### src/rtl/prbs_cfg_loader_if.sv
// Byte-stream configuration handshake between the host/sequencer and prbs_cfg_loader.
// A byte transfers on any rising edge where byte_valid && byte_ready.
interface prbs_cfg_loader_if;
    logic [7:0] byte_in;
    logic       byte_valid;
    logic       byte_ready;

    modport master (output byte_in, output byte_valid, input byte_ready);
    modport slave  (input byte_in, input byte_valid, output byte_ready);
endinterface

### src/rtl/prbs_cfg_loader.sv
// Assembles an MSB-first byte stream into the PRBS seed word and repetition count,
// fires a one-cycle start pulse, then watches pattern_correct under a timeout watchdog.
module prbs_cfg_loader #(
    parameter int data_width       = 32,
    parameter int Repetitive_width = 8,
    parameter int TIMEOUT_CYCLES   = 1024,
    parameter int CNT_W            = 11
) (
    input  logic                        CLK,
    input  logic                        RST,
    prbs_cfg_loader_if.slave            byte_if,
    output logic [data_width-1:0]       prbs_in,
    output logic [Repetitive_width-1:0] prbs_n,
    output logic                        prbs_valid,
    input  logic                        pattern_correct,
    output logic                        busy,
    output logic                        test_pass,
    output logic                        test_fail,
    output logic                        cfg_err
);

    localparam int NBYTES = data_width / 8 + Repetitive_width / 8;
    localparam int BW     = $clog2(NBYTES + 1);
    localparam int TW     = data_width + Repetitive_width;

    typedef enum logic [2:0] {IDLE, LOAD, FIRE, WAIT, ERR} state_t;

    state_t           state, next_state;
    logic [BW-1:0]    byte_cnt, byte_cnt_nxt;
    logic [CNT_W-1:0] tmo_cnt, tmo_cnt_nxt;
    logic [TW-1:0]    cfg_q, cfg_nxt, cfg_shift;
    logic             pass_nxt, fail_nxt;
    logic             xfer;

    assign xfer      = byte_if.byte_valid && byte_if.byte_ready;
    // Shifting in MSB-first leaves the first byte at the top of IN and the last in N.
    assign cfg_shift = {cfg_q[TW-9:0], byte_if.byte_in};
    assign prbs_in   = cfg_q[TW-1 -: data_width];
    assign prbs_n    = cfg_q[Repetitive_width-1:0];
    assign busy      = (state != IDLE);

    always_comb begin
        next_state   = state;
        byte_cnt_nxt = byte_cnt;
        tmo_cnt_nxt  = tmo_cnt;
        cfg_nxt      = cfg_q;
        pass_nxt     = 1'b0;
        fail_nxt     = 1'b0;
        if (xfer) cfg_nxt = cfg_shift;
        unique case (state)
            IDLE: if (xfer) begin
                byte_cnt_nxt = BW'(1);
                next_state   = LOAD;
            end
            LOAD: if (xfer) begin
                if (byte_cnt == BW'(NBYTES - 1)) begin
                    byte_cnt_nxt = '0;
                    next_state   = (cfg_shift[Repetitive_width-1:0] == '0) ? ERR : FIRE;
                end else begin
                    byte_cnt_nxt = byte_cnt + 1'b1;
                end
            end
            FIRE: begin
                tmo_cnt_nxt = '0;
                next_state  = WAIT;
            end
            WAIT: begin
                tmo_cnt_nxt = tmo_cnt + 1'b1;
                if (pattern_correct) begin
                    pass_nxt   = 1'b1;
                    next_state = IDLE;
                end else if (tmo_cnt == CNT_W'(TIMEOUT_CYCLES - 1)) begin
                    fail_nxt   = 1'b1;
                    next_state = IDLE;
                end
            end
            ERR:     next_state = IDLE;
            default: next_state = IDLE;
        endcase
    end

    // All handshake/status outputs are registered from next_state so they track the
    // state they belong to while still reading as zero in the cycle after reset.
    always_ff @(posedge CLK) begin
        if (RST) begin
            state              <= IDLE;
            byte_cnt           <= '0;
            tmo_cnt            <= '0;
            cfg_q              <= '0;
            prbs_valid         <= 1'b0;
            byte_if.byte_ready <= 1'b0;
            test_pass          <= 1'b0;
            test_fail          <= 1'b0;
            cfg_err            <= 1'b0;
        end else begin
            state              <= next_state;
            byte_cnt           <= byte_cnt_nxt;
            tmo_cnt            <= tmo_cnt_nxt;
            cfg_q              <= cfg_nxt;
            prbs_valid         <= (next_state == FIRE);
            byte_if.byte_ready <= (next_state == IDLE) || (next_state == LOAD);
            test_pass          <= pass_nxt;
            test_fail          <= fail_nxt;
            cfg_err            <= (next_state == ERR);
        end
    end

endmodule
### src/flat_wrapper.sv
// flat-port wrapper written by rule: the top's interface ports become plain ports
module prbs_cfg_loader_flat 
#(
    parameter int data_width       = 32,
    parameter int Repetitive_width = 8,
    parameter int TIMEOUT_CYCLES   = 1024,
    parameter int CNT_W            = 11
)
  (CLK, RST, prbs_in, prbs_n, prbs_valid, pattern_correct, busy, test_pass, test_fail, cfg_err, byte_if_byte_in, byte_if_byte_valid, byte_if_byte_ready);
  prbs_cfg_loader_if byte_if_i ();
  input  logic CLK;
  input  logic RST;
  output logic [data_width-1:0] prbs_in;
  output logic [Repetitive_width-1:0] prbs_n;
  output logic prbs_valid;
  input  logic pattern_correct;
  output logic busy;
  output logic test_pass;
  output logic test_fail;
  output logic cfg_err;
  input wire logic [$bits(byte_if_i.byte_in)-1:0] byte_if_byte_in;
  input wire logic [$bits(byte_if_i.byte_valid)-1:0] byte_if_byte_valid;
  output wire logic [$bits(byte_if_i.byte_ready)-1:0] byte_if_byte_ready;
  assign byte_if_i.byte_in = byte_if_byte_in;
  assign byte_if_i.byte_valid = byte_if_byte_valid;
  assign byte_if_byte_ready = byte_if_i.byte_ready;
  prbs_cfg_loader #(.data_width(data_width), .Repetitive_width(Repetitive_width), .TIMEOUT_CYCLES(TIMEOUT_CYCLES), .CNT_W(CNT_W)) u_core (.CLK(CLK), .RST(RST), .byte_if(byte_if_i), .prbs_in(prbs_in), .prbs_n(prbs_n), .prbs_valid(prbs_valid), .pattern_correct(pattern_correct), .busy(busy), .test_pass(test_pass), .test_fail(test_fail), .cfg_err(cfg_err));
endmodule
### config.mk
export PLATFORM = asap7
export DESIGN_NAME = prbs_cfg_loader_flat
export DESIGN_NICKNAME = d
export VERILOG_FILES = /design/src/rtl/prbs_cfg_loader_if.sv /design/src/rtl/prbs_cfg_loader.sv /design/src/flat_wrapper.sv
export SDC_FILE = /design/constraint.sdc
export NUM_CORES = 1
export LEC_CHECK = 0
export BUFFER_PORTS_ARGS = -buffer_cell BUFx2_ASAP7_75t_R
export CAP_MARGIN = 20
export CELL_PAD_IN_SITES_DETAIL_PLACEMENT = 1
export CELL_PAD_IN_SITES_GLOBAL_PLACEMENT = 1
export CORE_MARGIN = 1
export CORE_UTILIZATION = 47
export CORNER = WC
export DETAILED_ROUTE_END_ITERATION = 10
export PLACE_DENSITY = 0.9
export RECOVER_POWER = 50
export SLEW_MARGIN = 25
export SYNTH_ARGS = -nofsm -noshare
export SYNTH_HDL_FRONTEND = slang
export SYNTH_SLANG_ARGS = --single-unit
export TNS_END_PERCENT = 30
### constraint.sdc
# times in ps, capacitances in fF
create_clock -name CLK -period 960 [get_ports CLK]
set_input_delay 48 -clock CLK [delete_from_list [all_inputs] [get_ports CLK]]
set_output_delay 48 -clock CLK [all_outputs]
set_load 1 [all_outputs]
### asap7_excerpts/config.mk
# Excerpt of asap7/config.mk
# The design's config.mk overrides what is set with ?=.
export DONT_USE_CELLS          = *x1p*_ASAP7* *xp*_ASAP7*
export DONT_USE_CELLS          += SDF* ICG*
export PLACE_DENSITY ?= 0.60
export MIN_ROUTING_LAYER       ?= M2
export MIN_CLK_ROUTING_LAYER   ?= M4
export MAX_ROUTING_LAYER       ?= M7
### asap7_excerpts/tech.lef
# Excerpt of asap7/lef/asap7_tech_1x_201209.lef
LAYER M2
  TYPE ROUTING ;
  DIRECTION HORIZONTAL ;
  WIDTH 0.018 ;
  PITCH 0.045 0.036 ;
END M2
LAYER M3
  TYPE ROUTING ;
  DIRECTION VERTICAL ;
  PITCH 0.036 ;
  WIDTH 0.018 ;
END M3
LAYER M4
  TYPE ROUTING ;
  DIRECTION HORIZONTAL ;
  PITCH 0.048 ;
  WIDTH 0.024 ;
END M4
LAYER M5
  TYPE ROUTING ;
  DIRECTION VERTICAL ;
  PITCH 0.048 ;
  WIDTH 0.024 ;
END M5
LAYER M6
  TYPE ROUTING ;
  DIRECTION HORIZONTAL ;
  PITCH 0.064 ;
  WIDTH 0.032 ;
END M6
LAYER M7
  TYPE ROUTING ;
  DIRECTION VERTICAL ;
  PITCH 0.064 ;
  WIDTH 0.032 ;
  TYPE ROUTING ;
  DIRECTION VERTICAL ;
END M7
# Excerpt of asap7/lef/asap7sc7p5t_28_R_1x_220121a.lef
SITE asap7sc7p5t
  CLASS CORE ;
  SIZE 0.054 BY 0.270 ;
END asap7sc7p5t
### asap7_excerpts/setRC.tcl
# Excerpt of asap7/setRC.tcl
# kohm/um and fF/um, for estimates until the routed wires are extracted.
set_layer_rc -layer M2 -resistance 4.62311E-02 -capacitance 1.84542E-01
set_layer_rc -layer M3 -resistance 3.63251E-02 -capacitance 1.53955E-01
set_layer_rc -layer M4 -resistance 2.03083E-02 -capacitance 1.89434E-01
set_layer_rc -layer M5 -resistance 1.93005E-02 -capacitance 1.71593E-01
set_layer_rc -layer M6 -resistance 1.18619E-02 -capacitance 1.76146E-01
set_layer_rc -layer M7 -resistance 1.25311E-02 -capacitance 1.47030E-01
set_wire_rc -signal -resistance 3.23151E-02 -capacitance 1.73323E-01
set_wire_rc -clock -resistance 5.13971E-02 -capacitance 1.44549E-01
### asap7_excerpts/cells.lib
/* An excerpt, not the whole library; the values are those that the flow read. It holds, for a
   selection of cell families, the type with the most total area after synthesis of run 1. It also
   covers part of the worst setup path after synthesis of run 1. Some of that path's arcs have their
   delay table, with only the index points near the path's slews and loads. The other tables are
   samples, cut to their first index points. All files have the units and conditions of the first.
   Everything else is left out. */
/* asap7/lib/NLDM/asap7sc7p5t_INVBUF_RVT_SS_nldm_220122.lib.gz */
library (asap7sc7p5t_INVBUF_RVT_SS_nldm_211120) {
  delay_model : table_lookup;
  capacitive_load_unit (1,ff);
  leakage_power_unit : "1pW";
  time_unit : "1ps";
  voltage_unit : "1V";
  input_threshold_pct_fall : 50;
  input_threshold_pct_rise : 50;
  nom_temperature : 100;
  nom_voltage : 0.63;
  output_threshold_pct_fall : 50;
  output_threshold_pct_rise : 50;
  slew_lower_threshold_pct_fall : 10;
  slew_lower_threshold_pct_rise : 10;
  slew_upper_threshold_pct_fall : 90;
  slew_upper_threshold_pct_rise : 90;
  operating_conditions (PVT_0P63V_100C) {
    process : 1;
    temperature : 100;
    voltage : 0.63;
  }
  lu_table_template (delay_template_7x7_x1) {
    variable_1 : input_net_transition;
    variable_2 : total_output_net_capacitance;
  }
  cell (BUFx2_ASAP7_75t_R) {
    area : 0.0729;
    leakage_power () {
      value : 1885.9;
    }
    pin (Y) {
      direction : output;
      function : "A";
    }
    pin (A) {
      direction : input;
      capacitance : 0.5065;
    }
  }
  cell (BUFx6f_ASAP7_75t_R) {
    area : 0.1458;
    pin (Y) {
      direction : output;
      function : "A";
      timing () {
        related_pin : "A";
        timing_sense : positive_unate;
        timing_type : combinational;
        cell_fall (delay_template_7x7_x1) {
          index_1 ("20, 40");
          index_2 ("2.88, 5.76");
          values ( \
            "28.8082, 32.1925", \
            "35.6888, 39.0962" \
          );
        }
      }
    }
    pin (A) {
      direction : input;
      capacitance : 1.11924;
    }
  }
  cell (INVx2_ASAP7_75t_R) {
    area : 0.05832;
    pin (Y) {
      direction : output;
      function : "!A";
      timing () {
        related_pin : "A";
        timing_sense : negative_unate;
        timing_type : combinational;
        cell_rise (delay_template_7x7_x1) {
          index_1 ("20, 40");
          index_2 ("1.44, 2.88, 5.76");
          values ( \
            "14.43, 19.3887, 28.6687", \
            "19.1038, 26.0429, 36.1645" \
          );
        }
      }
    }
    pin (A) {
      direction : input;
      capacitance : 1.10936;
    }
  }
}
/* asap7/lib/NLDM/asap7sc7p5t_OA_RVT_SS_nldm_211120.lib.gz */
library (asap7sc7p5t_OA_RVT_SS_nldm_211120) {
  cell (OA211x2_ASAP7_75t_R) {
    area : 0.11664;
    leakage_power () {
      value : 2244.72;
    }
    pin (Y) {
      direction : output;
      function : "(A1 * B * C) + (A2 * B * C)";
    }
    pin (A1) {
      direction : input;
      capacitance : 0.452518;
    }
    pin (A2) {
      direction : input;
      capacitance : 0.481403;
    }
    pin (B) {
      direction : input;
      capacitance : 0.364942;
    }
    pin (C) {
      direction : input;
      capacitance : 0.375156;
    }
  }
}
/* asap7/lib/NLDM/asap7sc7p5t_SEQ_RVT_SS_nldm_220123.lib */
library (asap7sc7p5t_SEQ_RVT_SS_nldm_220123) {
  lu_table_template (delay_template_7x7) {
    variable_1 : input_net_transition;
    variable_2 : total_output_net_capacitance;
  }
  power_lut_template (passive_power_template_7x1) {
    variable_1 : input_transition_time;
  }
  cell (DFFHQNx1_ASAP7_75t_R) {
    area : 0.2916;
    leakage_power () {
      value : 3148.24;
    }
    pin (QN) {
      direction : output;
      function : "IQN";
      timing () {
        related_pin : "CLK";
        timing_sense : non_unate;
        timing_type : rising_edge;
        cell_fall (delay_template_7x7) {
          index_1 ("5, 10");
          index_2 ("0.72, 1.44, 2.88");
          values ( \
            "68.9433, 77.2515, 90.3294", \
            "70.7562, 79.0601, 92.1511" \
          );
        }
      }
    }
    pin (CLK) {
      direction : input;
      capacitance : 0.446638;
      internal_power () {
        when : "(!D * !QN)";
        fall_power (passive_power_template_7x1) {
          index_1 ("5, 10");
          values ( \
            "0.451302, 0.449199" \
          );
        }
      }
    }
    pin (D) {
      direction : input;
      capacitance : 0.524726;
    }
    ff (IQN,IQNN) {
      clocked_on : "CLK";
      next_state : "!D";
    }
  }
}
/* asap7/lib/NLDM/asap7sc7p5t_SIMPLE_RVT_SS_nldm_211120.lib.gz */
library (asap7sc7p5t_SIMPLE_RVT_SS_nldm_211120) {
  lu_table_template (delay_template_7x7_x1) {
    variable_1 : input_net_transition;
    variable_2 : total_output_net_capacitance;
  }
  cell (OR3x1_ASAP7_75t_R) {
    area : 0.08748;
    leakage_power () {
      value : 1201.74;
    }
    pin (Y) {
      direction : output;
      function : "(A) + (B) + (C)";
    }
    pin (A) {
      direction : input;
      capacitance : 0.549179;
    }
    pin (B) {
      direction : input;
      capacitance : 0.510903;
    }
    pin (C) {
      direction : input;
      capacitance : 0.511424;
    }
  }
  cell (OR4x1_ASAP7_75t_R) {
    area : 0.10206;
    pin (Y) {
      direction : output;
      function : "(A) + (B) + (C) + (D)";
      timing () {
        related_pin : "C";
        timing_sense : positive_unate;
        timing_type : combinational;
        cell_fall (delay_template_7x7_x1) {
          index_1 ("20, 40");
          index_2 ("0.72, 1.44, 2.88");
          values ( \
            "58.7006, 65.0076, 75.1061", \
            "62.1578, 68.4598, 78.5703" \
          );
        }
      }
    }
    pin (A) {
      direction : input;
      capacitance : 0.553988;
    }
    pin (B) {
      direction : input;
      capacitance : 0.50988;
    }
    pin (C) {
      direction : input;
      capacitance : 0.505853;
    }
    pin (D) {
      direction : input;
      capacitance : 0.524946;
    }
  }
  cell (OR5x1_ASAP7_75t_R) {
    area : 0.11664;
    pin (Y) {
      direction : output;
      function : "(A) + (B) + (C) + (D) + (E)";
      timing () {
        related_pin : "A";
        timing_sense : positive_unate;
        timing_type : combinational;
        cell_fall (delay_template_7x7_x1) {
          index_1 ("10, 20, 40");
          index_2 ("0.72, 1.44, 2.88");
          values ( \
            "59.2486, 66.3251, 77.5242", \
            "60.8099, 67.8923, 79.1047", \
            "65.0015, 72.0665, 83.26" \
          );
        }
      }
      timing () {
        related_pin : "E";
        timing_sense : positive_unate;
        timing_type : combinational;
        cell_fall (delay_template_7x7_x1) {
          index_1 ("40, 80");
          index_2 ("0.72, 1.44");
          values ( \
            "76.7967, 83.8743", \
            "81.9727, 89.0235" \
          );
        }
      }
    }
    pin (A) {
      direction : input;
      capacitance : 0.483058;
    }
    pin (B) {
      direction : input;
      capacitance : 0.434739;
    }
    pin (C) {
      direction : input;
      capacitance : 0.433194;
    }
    pin (D) {
      direction : input;
      capacitance : 0.434474;
    }
    pin (E) {
      direction : input;
      capacitance : 0.47167;
    }
  }
}
* The excerpt's cells in the synthesized netlist of run 1
** Instances and area
- DFFHQNx1 :: number 61, area 17.788 um^2
- OA211x2 :: number 43, area 5.016 um^2
- BUFx2 :: number 59, area 4.301 um^2
- OR3x1 :: number 45, area 3.937 um^2
- OR4x1 :: number 8, area 0.816 um^2
- OR5x1 :: number 6, area 0.700 um^2
- BUFx6f :: number 1, area 0.146 um^2
- INVx2 :: number 2, area 0.117 um^2
- other types (20) :: number 134, area 10.366 um^2
- total :: number 359, area 43.186 um^2

* Slew, load and delay along the worst setup path after synthesis of run 1
No wires, ideal clock.
** Start of the path
- Path kind :: register -> register
- Launch clock arrival :: 0.0 ps
** Arcs
- DFFHQNx1 :: pins CLK -> QN, edge in and out rise -> fall, input slew 0.0 ps, load capacitance 1.12 fF, arc delay 71.7 ps
- BUFx6f :: pins A -> Y, edge in and out fall -> fall, input slew 35.8 ps, load capacitance 5.30 fF, arc delay 37.1 ps
- OR5x1 :: pins A -> Y, edge in and out fall -> fall, input slew 16.8 ps, load capacitance 2.11 fF, arc delay 72.6 ps
- OR5x1 :: pins E -> Y, edge in and out fall -> fall, input slew 41.3 ps, load capacitance 1.40 fF, arc delay 83.7 ps
- OR4x1 :: pins C -> Y, edge in and out fall -> fall, input slew 34.3 ps, load capacitance 1.11 fF, arc delay 64.6 ps
- INVx2 :: pins A -> Y, edge in and out fall -> rise, input slew 26.5 ps, load capacitance 0.52 fF, arc delay 12.4 ps
** End of the path
- Arrival :: 342.1 ps
- Data required time :: 932.0 ps
- Slack :: 589.9 ps

==> Implementation_results.wiki, run 1 <==
{| class="wikitable"
! Metric !! Value
|-
| Sinks on Clock Net || 61
|-
| Chip height || about 12 um
|-
| Terminus of the critical flop-to-flop path || u_core.prbs_valid$_SDFF_PP0_
|-
| Die area || 134 um2
|-
| Io pins || 58
|-
| Wire length of the first global-routing pass || 1310 um
|-
| Violation count after the first detailed-routing iteration || 157
|-
| Area growth, synth to finish || 7.73%
|-
| Worst Clk Skew || 9.31 ps
|-
| Post-route design area || 46.5 um2
|-
| FF-to-FF Start || u_core.byte_if.byte_ready$_SDFF_PP0_
|-
| Final sum of negative setup slack || 0 ps
|-
| Latest clock arrival within the worst-skew pair || 94 ps
|-
| Hpwl dp || 557 um
|-
| Worst hold-check slack || 3.98 ps
|-
| TritonCTS clock tree || done
|-
| Slew at the pin closest to its max-slew limit || 219 ps
|-
| Endpoint type of the worst setup path || flop
|-
| Post-cts resize count || 0
|-
| Antenna fix cells || 0
|-
| Average vias per placed instance || about 7
|-
| Core area || around 90 um2
|-
| WL final || 788 um
|-
| Buffers plus inverters on the worst setup path || 1
|-
| Peak VDD IR || between 1000 and 1500 uV
|-
| Setup slack of the worst register-to-register path || 428 ps
|-
| H-Tree Level Count || 3
|-
| Delay of the slowest cell on the worst path || 184 ps
|-
| Fillers || 638
|-
| Most area-consuming cells after synthesis || DFFHQNx1_ASAP7_75t_R 41%, OA211x2_ASAP7_75t_R 12%, BUFx2_ASAP7_75t_R 10%, OR3x1_ASAP7_75t_R 9.1%, INVx1_ASAP7_75t_R 6.0%
|-
| Overall via count from detail_route || 2989
|-
| Arrival time at the worst endpoint || ~600 ps
|-
| Count of max-cap constraint violations || 0
|-
| Routability-driven placement congestion ratio || 0.535
|-
| Share of the synthesized area in the top cell type || 41.2%
|-
| Post-synthesis cell count || 359
|-
| Area used by sequential logic in the layout || 17.8 um2
|-
| Summed instance area of the synthesized netlist || around 43 um2
|-
| Post-synthesis sequential area ratio || 41.2%
|-
| Max Fanout on Critical Path || 39
|-
| Leftover overflow at the end of global routing || 0
|-
| Critical path class || reg2reg
|-
| CP cell instances || INVx2, AND2x2, AND5x1, AND4x1
|-
| Initial cell density of the core || 47.8%
|-
| Synth unique cells || 28
|-
| Count of unresolved DRC violations after routing || 0
|-
| Layout cell share with drive strength beyond 1 || 36.7%
|-
| Path category of the worst min-delay check || in2reg
|-
| Power density over the cells || 2820 nW/um2
|-
| Maximum number of pins on one net before global-route repair || 53
|-
| Pleak || 0.561 uW
|-
| Result of the run || completed
|-
| Row cnt || 35
|-
| Clock buffers created by TritonCTS || 9
|-
| Fin. Hold Viols || 0
|-
| All-Layer GR Usage || 7.34%
|-
| Antenna-violating nets left || 0
|-
| Ratio of final minimum period to clock period || between 50 and 60%
|-
| Share of the core filled with cells || 51.5%
|-
| Detailed Routing Iterations Pass 1 || 4
|-
| Worst min-delay path endpoint || u_core.tmo_cnt[6]$_SDFFE_PP0P_
|-
| Register-to-Register Path Depth || 4
|-
| Number of storage elements in the synthesis netlist || 61
|-
| Worst slew margin || about a third
|-
| Setup repair after global routing missed its margin || no
|-
| Required time reported for the critical path endpoint || 1029 ps
|-
| Post-synthesis average cell area || approximately 0.12 um2
|-
| Crit path max-delay family || simple AND/OR/NAND/NOR gates
|-
| Final max-slew violation count || 0
|-
| Routed length per instance || 1.81 um
|-
| Final setup fails || 0
|-
| Final-stage net count || ~370
|-
| Post-Synthesis Net Count || approximately 370
|-
| Yosys warning total || 1
|-
| Cell with the largest stage delay on the worst path || DFFHQNx2_ASAP7_75t_R
|-
| Hold_sp || RST
|-
| Max Freq || about 1900 MHz
|-
| Count of buffers from port buffering || 57
|-
| Post-DP Area || 44.4 um2
|-
| Clock Root Buffer || BUFx2_ASAP7_75t_R
|-
| Cell taking the most area after synthesis || DFFHQNx1_ASAP7_75t_R
|-
| Via count of the first global-routing pass || a little under 3000
|-
| Type of element launching the critical path || flop
|-
| Min cycle time layout || 532 ps
|-
| Die extent in x || 11.6 um
|-
| Hold Path Stages || 2
|-
| Clock Pin Slew Worst Setup and Hold Paths || 50 ps
|-
| Buffers from clock root to sink, at most || 2
|-
| Multi-input gate area in the final layout || 17.6 um2
|}
[placed cells by master (no fill, tap or decap), drive strengths merged, types with 2 or more instances in the layout]
cell and instances:
OA211 43, NAND2 12, OR5 6, NOR2 2
AND3 4, AND4 4, AO21 12, BUF 73
AOI211 2, AOI21 6, AND2 5, DFFHQN 61
INV 61, OAI21 6, OR3 45, OR4 9
OA21 4, AO32 2, NOR3 3
[sequential cells by signal (all words and copies together), names as in the netlist]
signal	count
u_core.byte_cnt	3
u_core.byte_if.byte_ready	1
u_core.cfg_q	40
u_core.prbs_valid	1
u_core.state	3
u_core.test_fail	1
u_core.test_pass	1
u_core.tmo_cnt	11
[power by group]
group	leakage [uW]	internal, uW	switching (uW)	total [uW]
Combinational	0.360	7.46	7.16	15.0
Sequential	0.164	61.9	1.60	63.7
Clock	0.0382	31.4	21.2	52.7
Total	0.561	101	30.0	131
[per-layer routing]
layer / vias to the layer above / wire length, um / part of all wire [%] / track usage [%]
M7: - / 0 / 0 / 0
M6: 0 / 0 / 0 / 0
M5: 0 / 28 / 3.6 / 2.71
M4: 38 / 63 / 8.0 / 2.41
M3: 178 / 379 / 48 / 14.1
M2: 1587 / 318 / 40 / 16.8
M1: 1186 / - / - / -
[cell families after synthesis]
kind of cell           synth area share (%)
buffers and inverters                  18.0
AND/OR/NAND/NOR                        20.1
AO/OA/AOI/OAI                          20.8
flip-flops                             41.2
[worst max path at each step]
stage	from	cells past startpoint	slack [ps]	endpoint
finish	u_core.byte_if.byte_ready$_SDFF_PP0_	4	428	u_core.prbs_valid$_SDFF_PP0_
global route	u_core.byte_if.byte_ready$_SDFF_PP0_	4	409	u_core.prbs_valid$_SDFF_PP0_
CTS	u_core.byte_if.byte_ready$_SDFF_PP0_	4	435	u_core.prbs_valid$_SDFF_PP0_
detailed placement	u_core.byte_if.byte_ready$_SDFF_PP0_	4	444	u_core.prbs_valid$_SDFF_PP0_
global placement	u_core.byte_if.byte_ready$_SDFF_PP0_	4	452	u_core.prbs_valid$_SDFF_PP0_
floorplan	u_core.tmo_cnt[0]$_SDFFE_PP0P_	5	590	u_core.test_fail$_SDFF_PP0_
[repair_timing]
item                                    4_1_cts  5_1_grt
endpoints found under the setup margin        0        0
endpoints found under the hold margin         2        0
setup buffers                                 0        0
hold buffers                                  1        0
[synthesized netlist by cell type (all sizes together)]
cell	count
OR3	45
AND2	5
DFFHQN	61
AO32	2
OA31	1
BUF	67
INV	61
OAI21	6
OAI22	1
OR5	6
AND5	1
OA33	1
AND3	4
AOI21	6
OA211	43
AOI211	2
AO21	12
NOR2	2
AND4	4
OA21	4
NAND2	12
OR2	1
NOR3	3
OR4	9
[cell type report]
type / instances / area share (%)
Clock buffer: 15 / 4.48
Inverter: 61 / 5.86
Multi-Input combinational cell: 170 / 37.9
Sequential cell: 61 / 38.3
Tap cell: 70 / 4.39
Timing Repair Buffer: 58 / 9.09
[through the flow]
stage          instances  total power (uW)  worst slack [ps]
2_1_floorplan        359              79.7               590
3_3_place_gp         419              81.0               452
3_5_place_dp         419              81.3               444
4_1_cts              435               132               435
5_1_grt              435               135               409
6_report             435               131               428
No activity file was read; power rests on OpenSTA's default activity.
==> inputs of run 2 (changes only) <==
CORE_UTILIZATION = 44   (was 47)
PLACE_DENSITY = 0.86   (was 0.9)
clock period = 490 ps   (was 960 ps; I/O delays follow)
==> run 2 against run 1 <==
Compared with the run above: clock skew down 1.1 ps; global-route usage increased by 0.17 points; core utilization shrank 1.7 points; hold slack better by 2.2 ps; fmax grew 24%; first-iteration DRC count shrank 52%; combinational power is 110% higher; sequential power is 95% higher; routed wire length increased by 6.6%; non-clock buffer count increased by 19; critical path depth did not move; critical endpoint is now u_core.cfg_q[15]$_SDFFE_PP0P_; largest power group unchanged.
==> Implementation_results.wiki, run 2 (synthesized netlist as in run 1, its figures left out) <==
{| class="wikitable"
! Metric !! Value
|-
| Core area || 95.5 um2 (+5.8%)
|-
| Multi-input gate area in the final layout || 17.6 um2 (unchanged)
|-
| Area used by sequential logic in the layout || 17.8 um2 (about the same)
|-
| Fillers || 646 (+1.3%)
|-
| Die extent in x || 11.9 um (+2.8%)
|-
| Ratio of final minimum period to clock period || 87.3% (+32 points)
|-
| Average vias per placed instance || 6.70 (-2.5%)
|-
| Buffers plus inverters on the worst setup path || 2 (+1)
|-
| Clock buffers created by TritonCTS || 9 (unchanged)
|-
| H-Tree Level Count || 3 (unchanged)
|-
| Violation count after the first detailed-routing iteration || 76 (-52%)
|-
| Overall via count from detail_route || 3063 (+2.5%)
|-
| Wire length of the first global-routing pass || 1350 um (+2.8%)
|-
| Max Freq || 2340 MHz (+24%)
|-
| Leftover overflow at the end of global routing || 0 (unchanged)
|-
| Cell with the largest stage delay on the worst path || DFFHQNx1_ASAP7_75t_R
|-
| Top library cells by usage in the layout, fill and taps aside || 86 x BUFx2_ASAP7_75t_R, 61 x DFFHQNx1_ASAP7_75t_R, 57 x INVx1_ASAP7_75t_R, 45 x OR3x1_ASAP7_75t_R, 43 x OA211x2_ASAP7_75t_R
|-
| Share of the core filled with cells || 49.8% (-1.7 points)
|-
| Antenna-violating nets left || 0 (unchanged)
|-
| Power density over the cells || 4900 nW/um2 (+74%)
|-
| Result of the run || completed
|-
| Endpoint type of the worst setup path || flop
|-
| Number of buffers added to fix hold violations after cts || 10 (+9)
|-
| Layout cell share with drive strength beyond 1 || 39.7% (+3.0 points)
|-
| Count of max-cap constraint violations || 0 (unchanged)
|-
| Via count of the first global-routing pass || 2901 (+0.38%)
|-
| Slew at the pin closest to its max-slew limit || 193 ps (-25.4 ps)
|-
| Maximum number of pins on one net before global-route repair || 53 (unchanged)
|-
| Fin. Hold Viols || 0 (unchanged)
|-
| Sinks on Clock Net || 61 (unchanged)
|-
| Crit path max-delay family || buffers and inverters
|-
| Peak VDD IR || 1450 uV (+41%)
|-
| Final worst slack || 62.4 ps (-366 ps)
|-
| Count of unresolved DRC violations after routing || 0 (unchanged)
|-
| Required time reported for the critical path endpoint || 560 ps (-469 ps)
|-
| Final sum of negative setup slack || 0 ps (unchanged)
|-
| Hpwl dp || 567 um (+1.6%)
|-
| Antenna fix cells || 0 (unchanged)
|-
| # Post-CTS Setup Buffers || 0 (unchanged)
|-
| Delay of the slowest cell on the worst path || 136 ps (-48 ps)
|-
| Max Fanout on Critical Path || 37 (-5.1%)
|-
| Row cnt || 36 (+2.9%)
|-
| Clock Root Buffer || BUFx2_ASAP7_75t_R
|-
| Most common library cell in the layout ignoring fill and taps || BUFx2_ASAP7_75t_R
|-
| Die area || 142 um2 (+5.6%)
|-
| Min cycle time layout || 428 ps (-104 ps)
|-
| Overall power after layout || 233 uW (+77%)
|-
| Routed length per instance || 1.84 um (+1.5%)
|-
| Worst slack, placed || 84.1 ps (-360 ps)
|-
| Area growth, synth to finish || 10.2%
|-
| Buffers from clock root to sink, at most || 2 (unchanged)
|-
| Initial cell density of the core || 45.2% (-2.6 points)
|-
| Largest Register || u_core.cfg_q
|-
| Final-stage net count || 392 (+5.1%)
|-
| Pleak || 0.571 uW (+1.8%)
|-
| Latest clock arrival within the worst-skew pair || 94 ps (about the same)
|-
| Arrival time at the worst endpoint || 498 ps (-103 ps)
|-
| All-Layer GR Usage || 7.51% (+0.17 points)
|-
| Final max-slew violation count || 0 (unchanged)
|-
| Final setup fails || 0 (unchanged)
|-
| WL final || 840 um (+6.6%)
|-
| Type of element launching the critical path || flop
|-
| Chip height || 11.9 um (+2.8%)
|-
| Path category of the worst min-delay check || in2reg
|-
| Count of buffers from port buffering || 57 (unchanged)
|-
| Io pins || 58 (unchanged)
|-
| TritonCTS clock tree || done
|-
| Clock Pin Slew Worst Setup and Hold Paths || 49 ps (about the same)
|-
| Setup repair after global routing missed its margin || no
|-
| Leading registers by flop count || u_core.cfg_q (40), u_core.tmo_cnt (11)
|-
| Detailed Routing Iterations Pass 1 || 3 (-1)
|-
| Critical path class || reg2reg
|-
| Routability-driven placement congestion ratio || 0.540 (+0.82%)
|-
| CP cell instances || INVx2, AND2x2, BUFx2, OA211x2
|-
| Post-cts resize count || 0 (unchanged)
|-
| Worst Clk Skew || 8.21 ps (-1.10 ps)
|-
| Worst slew margin || 39.6% (+7.9 points)
|-
| Max FFs per register || 40 (unchanged)
|}
-- run 2: changes by cell type in the layout (fill, tap and decap cells not counted), sizes merged --
cell  before  now
BUF       73   91
INV       61   63
-- run 2: routing by layer --
metal / wire length (um) / vias up / GRT usage (%)
M1: - / 1225 / -
M2: 332 / 1646 / 16.7
M3: 402 / 151 / 14.3
M4: 68 / 39 / 2.63
M5: 34 / 2 / 3.26
M6: 2 / 0 / 0
M7: 0 / - / 0
-- run 2: final timing paths --
check,slack (ps),depth (start not counted),startpoint,endpoint
setup / recovery,62,4,u_core.byte_if.byte_ready$_SDFF_PP0_,u_core.cfg_q[15]$_SDFFE_PP0P_
hold / removal,6,3,byte_if_byte_in[7],u_core.cfg_q[7]$_SDFFE_PP0P_
setup reg to reg,62,4,u_core.byte_if.byte_ready$_SDFF_PP0_,u_core.cfg_q[15]$_SDFFE_PP0P_
hold reg to reg,108,2,u_core.tmo_cnt[5]$_SDFFE_PP0P_,u_core.tmo_cnt[5]$_SDFFE_PP0P_
-- run 2: cell type report --
type                       count  area share [%]
timing repair buffer          77            12.2
multi-input combinational    170            37.1
clock buffer                  14            2.79
clock inverter                 2           0.368
inverter                      61            5.73
sequential                    61            37.4
tap                           72            4.41
-- run 2: power by group --
part	total, uW	switching (uW)	internal [uW]
sequential	124	2.42	121
combinational	32.0	15.5	16.1
clock	77.2	41.8	35.4
total	233	59.7	173
-- run 2: worst register-to-register path, delay by kind of cell, from the launching register on --
family / cells / stage delay (ps)
AOI/OAI and AO/OA: 1 / 78
buffers and inverters: 2 / 149
DFF: 1 / 136
and+or+nand+nor: 1 / 41
-- run 2: through the flow --
step,instances,hold slack [ps],cell area (um2)
finish,457,6.15,47.6
global route,457,0.743,47.6
CTS,451,0.323,46.9
detailed placement,425,60.6,44.7
global placement,425,59.7,44.7
floorplan,359,28.7,43.2
==> inputs of run 3 (changes only) <==
CORE_UTILIZATION = 45   (was 44)
CTS_BUF_LIST = BUFx8_ASAP7_75t_R   (was default)
PLACE_DENSITY = 0.87   (was 0.86)
==> run 3 against run 2 <==
Compared with the run above: the flow now finishes with violations (slew limit); first-iteration DRC count increased by 11%; register-to-register slack improved by 44 ps; die area shrank 1.9%; worst setup slack better by 44 ps; critical endpoint is now u_core.cfg_q[10]$_SDFFE_PP0P_.
==> Implementation_results.wiki, run 3 (synthesized netlist as in run 1, its figures left out) <==
{| class="wikitable"
! Metric !! Value
|-
| Fin. Hold Viols || 0 (unchanged)
|-
| Detailed Routing Iterations Pass 1 || 4 (+1)
|-
| Average vias per placed instance || 6.78 (+1.1%)
|-
| Initial cell density of the core || 47.0% (+1.8 points)
|-
| Endpoint type of the worst setup path || flop
|-
| Die area || 139 um2 (-1.9%)
|-
| Top library cells by usage in the layout, fill and taps aside || 62 x BUFx2_ASAP7_75t_R, 60 x DFFHQNx1_ASAP7_75t_R, 59 x INVx1_ASAP7_75t_R, 45 x OR3x1_ASAP7_75t_R, 43 x OA211x2_ASAP7_75t_R
|-
| WL final || 809 um (-3.7%)
|-
| Max Freq || 2610 MHz (+11%)
|-
| TritonCTS clock tree || done
|-
| Switching part of the total power || 23.2% (-2.4 points)
|-
| Io pins || 58 (unchanged)
|-
| Buffers plus inverters on the worst setup path || 2 (unchanged)
|-
| Wire length of the first global-routing pass || 1310 um (-3.0%)
|-
| Result of the run || finished, violations left
|-
| Sequential power share || 48.0% (-5.1 points)
|-
| Post-route design area || 46.9 um2 (-1.4%)
|-
| Post-cts resize count || 0 (unchanged)
|-
| Crit path max-delay family || buffers and inverters
|-
| Die extent in x || 11.8 um (-0.93%)
|-
| Violation count after the first detailed-routing iteration || 84 (+11%)
|-
| Internal Pwr Total || 199 uW (+15%)
|-
| Final sum of negative setup slack || 0 ps (unchanged)
|-
| Share of the core filled with cells || 51.1% (+1.3 points)
|-
| Maximum number of pins on one net before global-route repair || 53 (unchanged)
|-
| Overall via count from detail_route || 2975 (-2.9%)
|-
| Latest clock arrival within the worst-skew pair || 73 ps (-20 ps)
|-
| Critical path class || reg2reg
|-
| All-Layer GR Usage || 7.30% (-0.21 points)
|-
| Leading registers by flop count || u_core.cfg_q (40), u_core.tmo_cnt (11)
|-
| Required time reported for the critical path endpoint || 542 ps (-18 ps)
|-
| Via count of the first global-routing pass || 2769 (-4.6%)
|-
| Routability-driven placement congestion ratio || 0.548 (+1.5%)
|-
| Most common library cell in the layout ignoring fill and taps || BUFx2_ASAP7_75t_R
|-
| Path category of the worst min-delay check || in2reg
|-
| Overall power after layout || 260 uW (+11%)
|-
| Min cycle time layout || 384 ps (-44.0 ps)
|-
| Leftover overflow at the end of global routing || 0 (unchanged)
|-
| Sinks on Clock Net || 61 (unchanged)
|-
| Power density over the cells || 5540 nW/um2 (+13%)
|-
| Post-DP Area || 44.7 um2 (-0.13%)
|-
| Clock Root Buffer || BUFx8_ASAP7_75t_R
|-
| H-Tree Level Count || 3 (unchanged)
|-
| Antenna fix cells || 0 (unchanged)
|-
| Area growth, synth to finish || 8.61%
|-
| Setup repair after global routing missed its margin || no
|-
| Routed length per instance || 1.84 um (+0.26%)
|-
| Count of unresolved DRC violations after routing || 0 (unchanged)
|-
| Delay of the slowest cell on the worst path || 97 ps (-40 ps)
|-
| Cell Count, Final, Fillers Out || 439 (-3.9%)
|-
| Arrival time at the worst endpoint || 436 ps (-62 ps)
|-
| Largest Register || u_core.cfg_q
|-
| Worst slew margin || -33.7% (-73 points)
|-
| Max Fanout on Critical Path || 37 (unchanged)
|-
| Worst Clk Skew || 3.44 ps (-4.77 ps)
|-
| Failing checks || slew limit
|-
| Antenna-violating nets left || 0 (unchanged)
|-
| Core area || 91.9 um2 (-3.8%)
|-
| Count of max-cap constraint violations || 0 (unchanged)
|-
| Ratio of final minimum period to clock period || 78.3% (-9.0 points)
|-
| # Post-CTS Setup Buffers || 0 (unchanged)
|-
| Chip height || 11.8 um (-0.93%)
|-
| Final-stage net count || 377 (-3.8%)
|-
| Cell with the largest stage delay on the worst path || BUFx2_ASAP7_75t_R
|-
| Combinational fraction of design power || 11.7% (-2.0 points)
|-
| Number of buffers added to fix hold violations after cts || 1 (-9)
|-
| Final setup fails || 0 (unchanged)
|-
| Type of element launching the critical path || flop
|-
| CP cell instances || INVx1, AND2x2, BUFx2, OA211x2
|-
| # placed instances || 423 (-0.47%)
|-
| Peak VDD IR || 1790 uV (+23%)
|-
| Clock buffers created by TritonCTS || 9 (unchanged)
|-
| Layout cell share with drive strength beyond 1 || 36.9% (-2.9 points)
|-
| Count of buffers from port buffering || 57 (unchanged)
|-
| Row cnt || 35 (-2.8%)
|-
| Pleak || 0.568 uW (-0.58%)
|-
| Clock share of power || 40.2% (+7.1 points)
|-
| Switch Pwr || 60.2 uW (+0.89%)
|-
| Slew at the pin closest to its max-slew limit || 428 ps (+235 ps)
|-
| Clock Pin Slew Worst Setup and Hold Paths || 21 ps (-28 ps)
|-
| Hpwl dp || 566 um (about the same)
|-
| Final max-slew violation count || 53 (+53)
|-
| Max FFs per register || 40 (unchanged)
|-
| Buffers from clock root to sink, at most || 2 (unchanged)
|}
[run 3: cell types whose count changed in the layout (fill, tap and decap cells not counted), sizes merged]
cell  before  now
INV       63   65
BUF       91   73
[run 3: final timing paths]
path                                        start                              to  slack [ps]  depth (start not counted)
min reg2reg        u_core.tmo_cnt[5]$_SDFFE_PP0P_  u_core.tmo_cnt[5]$_SDFFE_PP0P_         105                          2
min                                           RST  u_core.tmo_cnt[3]$_SDFFE_PP0P_           6                          2
max reg2reg  u_core.byte_if.byte_ready$_SDFF_PP0_   u_core.cfg_q[10]$_SDFFE_PP0P_         106                          4
max          u_core.byte_if.byte_ready$_SDFF_PP0_   u_core.cfg_q[10]$_SDFFE_PP0P_         106                          4
[run 3: power by group through the flow]
stage          logic [uW]  registers [uW]  clock network, uW
4_1_cts              30.8             125                106
5_1_grt              32.6             125                109
2_1_floorplan        27.9             128                  0
6_report             30.5             125                105
3_3_place_gp         30.2             128                  0
3_5_place_dp         30.5             129                  0
[run 3: worst reg2reg max path, stage delays in order (launching register included)]
cell and delay (ps):
DFFHQNx2_ASAP7_75t_R 92, INVx1_ASAP7_75t_R 51, AND2x2_ASAP7_75t_R 44, BUFx2_ASAP7_75t_R 97
OA211x2_ASAP7_75t_R 79
[run 3: area by class of cell]
cell class	count	area, um2
Clock buffer	11	1.92
Clock inverter	4	0.277
Multi-Input combinational cell	170	17.6
Timing Repair Buffer	62	4.52
Inverter	61	2.70
Fill cell	615	45.0
Sequential cell	61	17.8
Tap cell	70	2.04
[run 3: stage by stage]
stage / worst slack (ps) / hold slack (ps)
floorplan: 120 / 28.7
global placement: 117 / 60.2
detailed placement: 111 / 61.2
CTS: 117 / 5.66
global route: 90.0 / 6.86
finish: 106 / 5.77
[run 3: layer usage]
layer  global-route usage, %  up-vias  routed length [um]
M2                      16.8     1600                 330
M4                      2.53       40                  70
M3                      13.6      141                 372
M1                         -     1194                   -
M7                         0        -                   0
M5                      3.01        0                  35
M6                         0        0                   0
